<file path="src/rtl/dclk_tx_arbiter_pkg.sv">
// Shared link constants and arbiter state encodings for dclk_tx_arbiter.
package dclk_tx_arbiter_pkg;

  localparam int HDR_SZ  = 2;
  localparam int PL_SZ   = 8;
  localparam int ADDR_SZ = 4;
  localparam int FLIT_W  = HDR_SZ + PL_SZ + ADDR_SZ;

  typedef enum logic [1:0] {
    TXARB_IDLE   = 2'b00,
    TXARB_ISSUE  = 2'b01,
    TXARB_WSTART = 2'b10,
    TXARB_WDONE  = 2'b11
  } txarb_state_e;

endpackage

</file>
<file path="src/rtl/dclk_tx_arbiter_rr_pick.sv">
// rr_pick: combinational round-robin selector, searching upward from i_ptr+1 modulo N.
module rr_pick
  import dclk_tx_arbiter_pkg::*;
#(
  parameter int N  = 4,
  parameter int IW = 2
) (
  input  logic [N-1:0]  i_req,
  input  logic [IW-1:0] i_ptr,
  output logic [N-1:0]  o_onehot,
  output logic [IW-1:0] o_idx,
  output logic          o_valid
);

  // First requester found after the pointer wins.
  always_comb begin : pick
    int            j;
    logic [IW-1:0] j_idx;
    logic          found;
    logic          hit;
    o_onehot = '0;
    o_idx    = '0;
    found    = 1'b0;
    j        = 0;
    j_idx    = '0;
    hit      = 1'b0;
    for (int k = 1; k <= N; k++) begin
      j           = (int'(i_ptr) + k) % N;
      j_idx       = IW'(j);
      hit         = !found && i_req[j_idx];
      found       = found | hit;
      o_onehot[j_idx] = hit;
      o_idx       = hit ? j_idx : o_idx;
    end
    o_valid = |i_req;
  end

endmodule

</file>
<file path="src/rtl/dclk_tx_arbiter.sv">
// Round-robin arbiter feeding one dclk_tx serial transmitter.
// Optional TXARB_LOCAL_PRIO_EN: requester N_REQ-1 (local PE) gets strict priority.
module dclk_tx_arbiter
  import dclk_tx_arbiter_pkg::*;
#(
  parameter int N_REQ     = 4,
  parameter int GW        = 2,
  parameter int START_TMO = 8
) (
  input  logic                    clk,
  input  logic                    reset,
  input  logic [N_REQ-1:0]        req_in,
  input  logic [N_REQ*FLIT_W-1:0] item_in,
  output logic [N_REQ-1:0]        grant,
  output logic [GW-1:0]           grant_idx,
  output logic                    tx_req,
  output logic [FLIT_W-1:0]       tx_item,
  input  logic                    tx_busy,
  input  logic                    tx_active,
  input  logic                    channel_busy,
  output logic                    busy,
  output logic                    tx_err
);

  localparam int W  = FLIT_W;
  localparam int CW = $clog2(START_TMO + 1);

  txarb_state_e       r_state;
  logic [GW-1:0]      r_ptr;
  logic [N_REQ-1:0]   r_grant;
  logic [GW-1:0]      r_grant_idx;
  logic               r_tx_req;
  logic [W-1:0]       r_tx_item;
  logic               r_busy;
  logic               r_tx_err;
  logic [CW-1:0]      r_cnt;

  logic               w_local;
  logic [N_REQ-1:0]   w_rr_req;
  logic [N_REQ-1:0]   w_rr_onehot;
  logic [GW-1:0]      w_rr_idx;
  logic               w_rr_valid;
  logic               w_any;
  logic [GW-1:0]      w_win_idx;
  logic [N_REQ-1:0]   w_win_onehot;
  logic [W-1:0]       w_item;

`ifdef TXARB_LOCAL_PRIO_EN
  // The local port bypasses rotation, so it is removed from the round-robin set.
  assign w_local  = req_in[N_REQ-1];
  assign w_rr_req = {1'b0, req_in[N_REQ-2:0]};
`else
  assign w_local  = 1'b0;
  assign w_rr_req = req_in;
`endif

  rr_pick #(.N(N_REQ), .IW(GW)) u_rr_pick (
    .i_req    (w_rr_req),
    .i_ptr    (r_ptr),
    .o_onehot (w_rr_onehot),
    .o_idx    (w_rr_idx),
    .o_valid  (w_rr_valid)
  );

  assign w_any        = w_local | w_rr_valid;
  assign w_win_idx    = w_local ? GW'(N_REQ-1) : w_rr_idx;
  assign w_win_onehot = w_local ? {1'b1, {(N_REQ-1){1'b0}}} : w_rr_onehot;

  // Select the winner's flit from the flattened input bus.
  always_comb begin
    w_item = '0;
    for (int i = 0; i < N_REQ; i++) begin
      w_item = (w_win_idx == GW'(i)) ? item_in[i*W +: W] : w_item;
    end
  end

  // Arbitration FSM: issue one flit, then wait for the transfer to start and finish.
  always_ff @(posedge clk) begin
    if (!reset) begin
      r_state     <= TXARB_IDLE;
      r_ptr       <= GW'(N_REQ-1);
      r_grant     <= '0;
      r_grant_idx <= '0;
      r_tx_req    <= 1'b0;
      r_tx_item   <= '0;
      r_busy      <= 1'b0;
      r_tx_err    <= 1'b0;
      r_cnt       <= '0;
    end else begin
      r_grant  <= '0;
      r_tx_req <= 1'b0;
      r_tx_err <= 1'b0;
      case (r_state)
        TXARB_IDLE: begin
          if (w_any && !channel_busy && !tx_busy) begin
            r_state     <= TXARB_ISSUE;
            r_busy      <= 1'b1;
            r_grant     <= w_win_onehot;
            r_tx_req    <= 1'b1;
            r_grant_idx <= w_win_idx;
            r_tx_item   <= w_item;
            if (!w_local) begin
              r_ptr <= w_win_idx;
            end
          end
        end
        TXARB_ISSUE: begin
          r_state <= TXARB_WSTART;
          r_cnt   <= '0;
        end
        TXARB_WSTART: begin
          if (tx_active) begin
            r_state <= TXARB_WDONE;
          end else if (r_cnt == CW'(START_TMO-1)) begin
            r_tx_err <= 1'b1;
            r_state  <= TXARB_IDLE;
            r_busy   <= 1'b0;
          end else begin
            r_cnt <= r_cnt + CW'(1);
          end
        end
        TXARB_WDONE: begin
          if (!tx_active && !tx_busy) begin
            r_state <= TXARB_IDLE;
            r_busy  <= 1'b0;
          end
        end
        default: begin
          r_state <= TXARB_IDLE;
          r_busy  <= 1'b0;
        end
      endcase
    end
  end

  assign grant     = r_grant;
  assign grant_idx = r_grant_idx;
  assign tx_req    = r_tx_req;
  assign tx_item   = r_tx_item;
  assign busy      = r_busy;
  assign tx_err    = r_tx_err;

endmodule
</file>
<file path="config.mk">
export PLATFORM = asap7
export DESIGN_NAME = dclk_tx_arbiter
export DESIGN_NICKNAME = d
export VERILOG_FILES = /design/src/rtl/dclk_tx_arbiter_pkg.sv /design/src/rtl/dclk_tx_arbiter_rr_pick.sv /design/src/rtl/dclk_tx_arbiter.sv
export SDC_FILE = /design/constraint.sdc
export NUM_CORES = 1
export LEC_CHECK = 0
export BUFFER_PORTS_ARGS = -buffer_cell BUFx2_ASAP7_75t_R
export CORE_ASPECT_RATIO = 0.6
export CORE_MARGIN = 1
export CORE_UTILIZATION = 41
export CORNER = WC
export DETAILED_ROUTE_END_ITERATION = 16
export GPL_TIMING_DRIVEN = 0
export MAX_ROUTING_LAYER = M5
export PLACE_DENSITY = 0.73
export SETUP_SLACK_MARGIN = 20.0
export SLEW_MARGIN = 20
export SYNTH_ARGS = -nofsm -noshare
export SYNTH_HDL_FRONTEND = slang
export SYNTH_SLANG_ARGS = --single-unit
</file>
<file path="constraint.sdc">
# times in ps, capacitances in fF
create_clock -name clk -period 550 [get_ports clk]
set_input_delay 55 -clock clk [delete_from_list [all_inputs] [get_ports clk]]
set_output_delay 55 -clock clk [all_outputs]
set_load 10 [all_outputs]
</file>
==> impl_metrics.toml, run 1 <==
[placed_design]
dp_cells = 392
dp_slack_ps = 103
portBuffers = 87
gp_congestion = 0.575
placed_area_um2 = 39.1
dp_hpwl_um = 596

[floorplan]
die_h_um = 8.78
ios = 88
core_area_um2 = 72.8
rows = 24
initial_core_util_pct = 43.1
die_w_um = 13.3
die_area_um2 = 117

[synthesis]
yosysWarnings = 1
syn_avg_cell_area_um2 = 0.122
yosysSeqAreaShare_pct = 28.8
ys_seq_elements = 31
synth_cell_types = 28
syn_inst = 257
synth_nets = 322
syn_area_um2 = 31.4

[detailed_routing]
remaining_drc_errors = 0
detail-route-antenna-nets = 0
num_vias = 2545
wl_per_cell_um = 1.83
firstDrtPassIters = 3
vias_per_cell = 6.35
routed_wl_um = 733
drtIter0Drc = 30

[global_routing]
grt_first_pass_wirelength_um = 1140
grt_pass1_vias = 2336
grt_start_max_net_pins = 11
grt-ovfl-total = 0
grt_usage_pct = 10.1

[final_layout]
fin_cells = 401
syn_to_final_growth_pct = 27.8
nFillCells = 421
stdcell_area_um2 = 40.1
drive_above_1_share_pct = 67.7
layout_common_cells = "BUFx2, AND2x2, OA21x2, INVx1, DFFHQNx1"
final_common_cell = "BUFx2"
diodes = 0
layout.nets = 417

[setup_path]
endpoint_kind = "flop"
rr_worst_depth = 7
crit_top_cell = "BUFx6f"
crit_type = "flop to flop"
crit_chain = "BUFx6f > AND3x2 > AOI221x1 > BUFx6f > AND2x4 > OA21x2 > OA31x2"
critPathLaunchType = "flop"
r2r_end = "tx_item[13]"
r2r_start = "r_ptr[1]"
worst_ep_arrival_time_ps = 496
r2r_setup_slack_ps = 114
cp-endpoint = "tx_item[13]"
crit_fanout = 10
max_stage_delay_ps = 93
cp_slowest_cell = "AOI221x1"
crit_start = "r_ptr[1]"
critPathRequiredTime_ps = 609

[clock_network]
insertion_delay_ps = 78
ctsLongestPathBuffers = 2
cts_inserted_buffers = 5
path_clk_slew_ps = 31
cts_setup_buffers = 0
cts_resized = 0
root_buffer = "BUFx4"
htreeDepth = 2
cts_sinks = 31
cts_tree = "done"

[outcome]
status = "completed"

[power]
power.total_uw = 178
powerDensity_nw_per_um2 = 4430
vdd_drop_max_uv = 2290
p_leak_uw = 0.545

[sta]
period_share_pct = 79.3
fin_crit_ps = 436
slew_headroom_pct = 39.0
rsz0062_at_grt = "no"
setup_slack_ps = 114
finalHoldViolCount = 0
finalSetupViolCount = 0
finalMaxSlewViolations = 0
fin_skew_ps = 3.85
worst_slew_pin_slew_ps = 195
fin_tns_setup_ps = 0
max_freq_mhz = 2290

[hold_path]
holdPathStages = 3
hp-class = "input port to flop"

[run]
drv_cap = 0
-- critical path: cells and delay by family (launching register included) --
| family | cells | cell delay (ps) |
|---|---|---|
| AO/OA/AOI/OAI | 3 | 161 |
| AND/OR/NAND/NOR | 2 | 62 |
| flip-flops | 1 | 83 |
| buffers and inverters | 2 | 107 |
-- cells by family after synthesis --
family          Yosys count  share of synthesized area [%]
simple gates             93                           28.3
compound gates           85                           33.3
buf+inv                  48                           9.61
flops                    31                           28.8
-- layer usage --
metal	GRT usage, %	wire (um)	part of all wire, %	up-vias
M2	19.5	335	46	1288
M5	3.20	41	5.6	0
M6	-	0	0	0
M3	12.4	282	38	159
M4	3.27	73	10	47
M1	-	-	-	1051
M7	-	0	0	-
-- area by class of cell --
type                    count  area (um2)  area share, %
plain buffers              16        1.62           4.03
clock buffers               7       0.831           2.07
clock inverters             1      0.0729          0.182
inverters                  32        1.40           3.49
multi-input cells         178        19.3           48.2
flip-flops and latches     31        9.04           22.5
well taps                  48        1.40           3.49
repair buffers             88        6.42           16.0
-- through the flow --
step           utilization (%)  hold WS (ps)
4_1_cts                   55.0         0.495
2_1_floorplan                -          58.3
3_5_place_dp              53.8          86.3
6_report                  55.1          27.9
5_1_grt                   55.1          24.8
3_3_place_gp              53.8          86.6
-- power by group --
part / switching [uW] / internal, uW / leakage, uW
Clock: 18.6 / 21.9 / 0.0154
Combinational: 39.4 / 36.3 / 0.446
Sequential: 1.60 / 59.2 / 0.0833
Total: 59.6 / 117 / 0.545
-- synth_stat cells --
| cell | count | share of area, % |
|---|---|---|
| AND2x2 | 52 | 14 |
| AND2x4 | 10 | 4.6 |
| AND3x1 | 9 | 2.5 |
| AND3x2 | 1 | 0.32 |
| AND4x1 | 3 | 0.97 |
| AO21x1 | 8 | 2.2 |
| AO221x1 | 1 | 0.46 |
| AO221x2 | 2 | 1.0 |
| AO22x1 | 1 | 0.42 |
| AO32x1 | 3 | 1.1 |
| AOI211x1 | 2 | 1.1 |
| AOI21x1 | 2 | 0.74 |
| AOI221x1 | 1 | 0.65 |
| BUFx2 | 5 | 1.2 |
| BUFx3 | 6 | 1.7 |
| BUFx6f | 5 | 2.3 |
| DFFHQNx1 | 31 | 29 |
| INVx1 | 32 | 4.5 |
| NAND2x1 | 6 | 1.7 |
| NAND3x1 | 1 | 0.51 |
| NOR2x1 | 5 | 1.4 |
| OA211x2 | 2 | 0.74 |
| OA21x2 | 47 | 15 |
| OA31x2 | 11 | 7.7 |
| OAI21x1 | 5 | 1.9 |
| OR2x2 | 2 | 0.56 |
| OR3x1 | 1 | 0.28 |
| OR4x1 | 3 | 0.97 |
-- what timing repair did --
| item | 4_1_cts | 5_1_grt |
|---|---|---|
| hold buffers | 0 | 1 |
| setup endpoints to repair | 0 | 0 |
| hold endpoints to repair | 0 | 1 |
-- sequential cells by signal, summed over array words and instances, names as in the netlist --
name	cells
grant_idx	2
r_state	2
tx_req	1
r_ptr	2
r_cnt	4
grant	4
tx_err	1
tx_item	14
busy	1
-- how the worst min path moves through the flow --
stage	from	slack, ps	to
after global routing	req_in[0]	25	grant[0]
after CTS	req_in[0]	0.5	grant[0]
final	req_in[0]	28	grant[0]
after floorplan	req_in[0]	58	grant[0]
after detailed placement	grant_idx[0]	86	grant_idx[0]
after global placement	grant_idx[0]	87	grant_idx[0]
No activity file was read; power rests on OpenSTA's default activity.
==> run 2: changes to the inputs <==
- PLACE_DENSITY: 0.73 -> 0.76
- clock period: 550 -> 360 ps (I/O delays scaled with it)
==> impl_metrics.toml, run 2 (synthesis results as in run 1) <==
[outcome]
status = "finished with violations"
violations = "negative setup slack"

[clock_network]
cts_tree = "done"
htreeDepth = 2
cts_inserted_buffers = 5
path_clk_slew_ps = 32
root_buffer = "BUFx4"
cts_sinks = 31
ctsLongestPathBuffers = 2
insertion_delay_ps = 79

[sta]
fin_crit_ps = 382
finalSetupViolCount = 15
finalMaxSlewViolations = 0
slew_headroom_pct = 74.0
worst_slew_pin_slew_ps = 83.0
fin_skew_ps = 4.64
fin_tns_setup_ps = -268
finalHoldViolCount = 0
period_share_pct = 106
rsz0062_at_grt = "yes"
setup_slack_ps = -22.1
max_freq_mhz = 2620

[placed_design]
dp_cells = 392
placed_area_um2 = 39.4
dp_slack_ps = -78.0
portBuffers = 87
gp_congestion = 0.593
dp_hpwl_um = 598

[global_routing]
grt-ovfl-total = 0
grt_first_pass_wirelength_um = 1230
grt_pass1_vias = 2513
grt_usage_pct = 10.9
grt_start_max_net_pins = 11

[final_layout]
stdcell_area_um2 = 43.0
diodes = 0
fin_cells = 420
drive_above_1_share_pct = 70.7
syn_to_final_growth_pct = 36.9
largest_reg_flops = 14
layout_common_cells = "BUFx2, AND2x2, OA21x2, INVx1, DFFHQNx1"
final_common_cell = "BUFx2"
layout.nets = 436
finish.utilization_pct = 59.1

[setup_path]
crit_type = "flop to flop"
critPathRequiredTime_ps = 436
crit_fanout = 10
critPathLaunchType = "flop"
worst_ep_arrival_time_ps = 458
endpoint_kind = "flop"

[floorplan]
ios = 88
initial_core_util_pct = 43.1
die_h_um = 8.78
rows = 24
die_w_um = 13.3
core_area_um2 = 72.8
die_area_um2 = 117

[detailed_routing]
firstDrtPassIters = 3
drtIter0Drc = 33
detail-route-antenna-nets = 0
routed_wl_um = 791
vias_per_cell = 6.48
remaining_drc_errors = 0
wl_per_cell_um = 1.88
num_vias = 2721

[power]
p_leak_uw = 0.612
powerDensity_nw_per_um2 = 6730
vdd_drop_max_uv = 4180

[hold_path]
hp-class = "input port to flop"

[run]
drv_cap = 0
==> run 2: area by class of cell <==
cell class                      instances  area [um2]
Sequential cell                        31        9.04
Multi-Input combinational cell        178        19.8
Clock buffer                            7       0.831
Buffer                                 16        2.10
Tap cell                               48        1.40
Fill cell                             372        29.8
Timing Repair Buffer                  107        8.31
Inverter                               32        1.40
Clock inverter                          1      0.0729
==> run 2: critical path, cell delays in order (launching register included) <==
cell	delay, ps
DFFHQNx1	86
BUFx6f	37
AND3x2	29
AO221x2	59
BUFx6f	34
BUFx12f	28
AND2x2	29
OA21x2	39
OA31x2	37
==> run 2: path summary, 6_finish.rpt <==
path | startpoint | endpoint | slack (ps) | cells past startpoint
worst max register to register | r_ptr[0] | tx_item[3] | -22 | 8
worst min register to register | grant_idx[0] | grant_idx[0] | 89 | 1
worst max-delay path | r_ptr[0] | tx_item[3] | -22 | 8
worst min-delay path | req_in[0] | grant[0] | 9 | 3
==> run 2: metal layers <==
layer / wire length [um] / vias to the layer above / track usage [%]
M4: 86 / 51 / 2.86
M6: 0 / 0 / -
M7: 0 / - / -
M5: 44 / 0 / 3.20
M1: - / 1089 / -
M3: 315 / 194 / 14.2
M2: 345 / 1387 / 21.0
==> run 2: where the power goes <==
part           switching [uW]  internal, uW
clock network            29.1          33.5
registers                1.93          90.5
logic                    65.9          67.7
==> run 2: through the flow <==
stage / hold WS [ps] / power (uW)
2_1_floorplan: 39.3 / 189
3_3_place_gp: 70.4 / 213
3_5_place_dp: 71.0 / 214
4_1_cts: 8.79 / 286
5_1_grt: 7.20 / 297
6_report: 9.07 / 289
==> run 2: what timing repair did <==
action	in CTS	in global routing
pin swaps	4	0
hold endpoints to repair	1	0
hold buffers	1	0
resized for setup	14	9
gates cloned	1	0
setup buffers	17	1
endpoints found under the setup margin	22	23
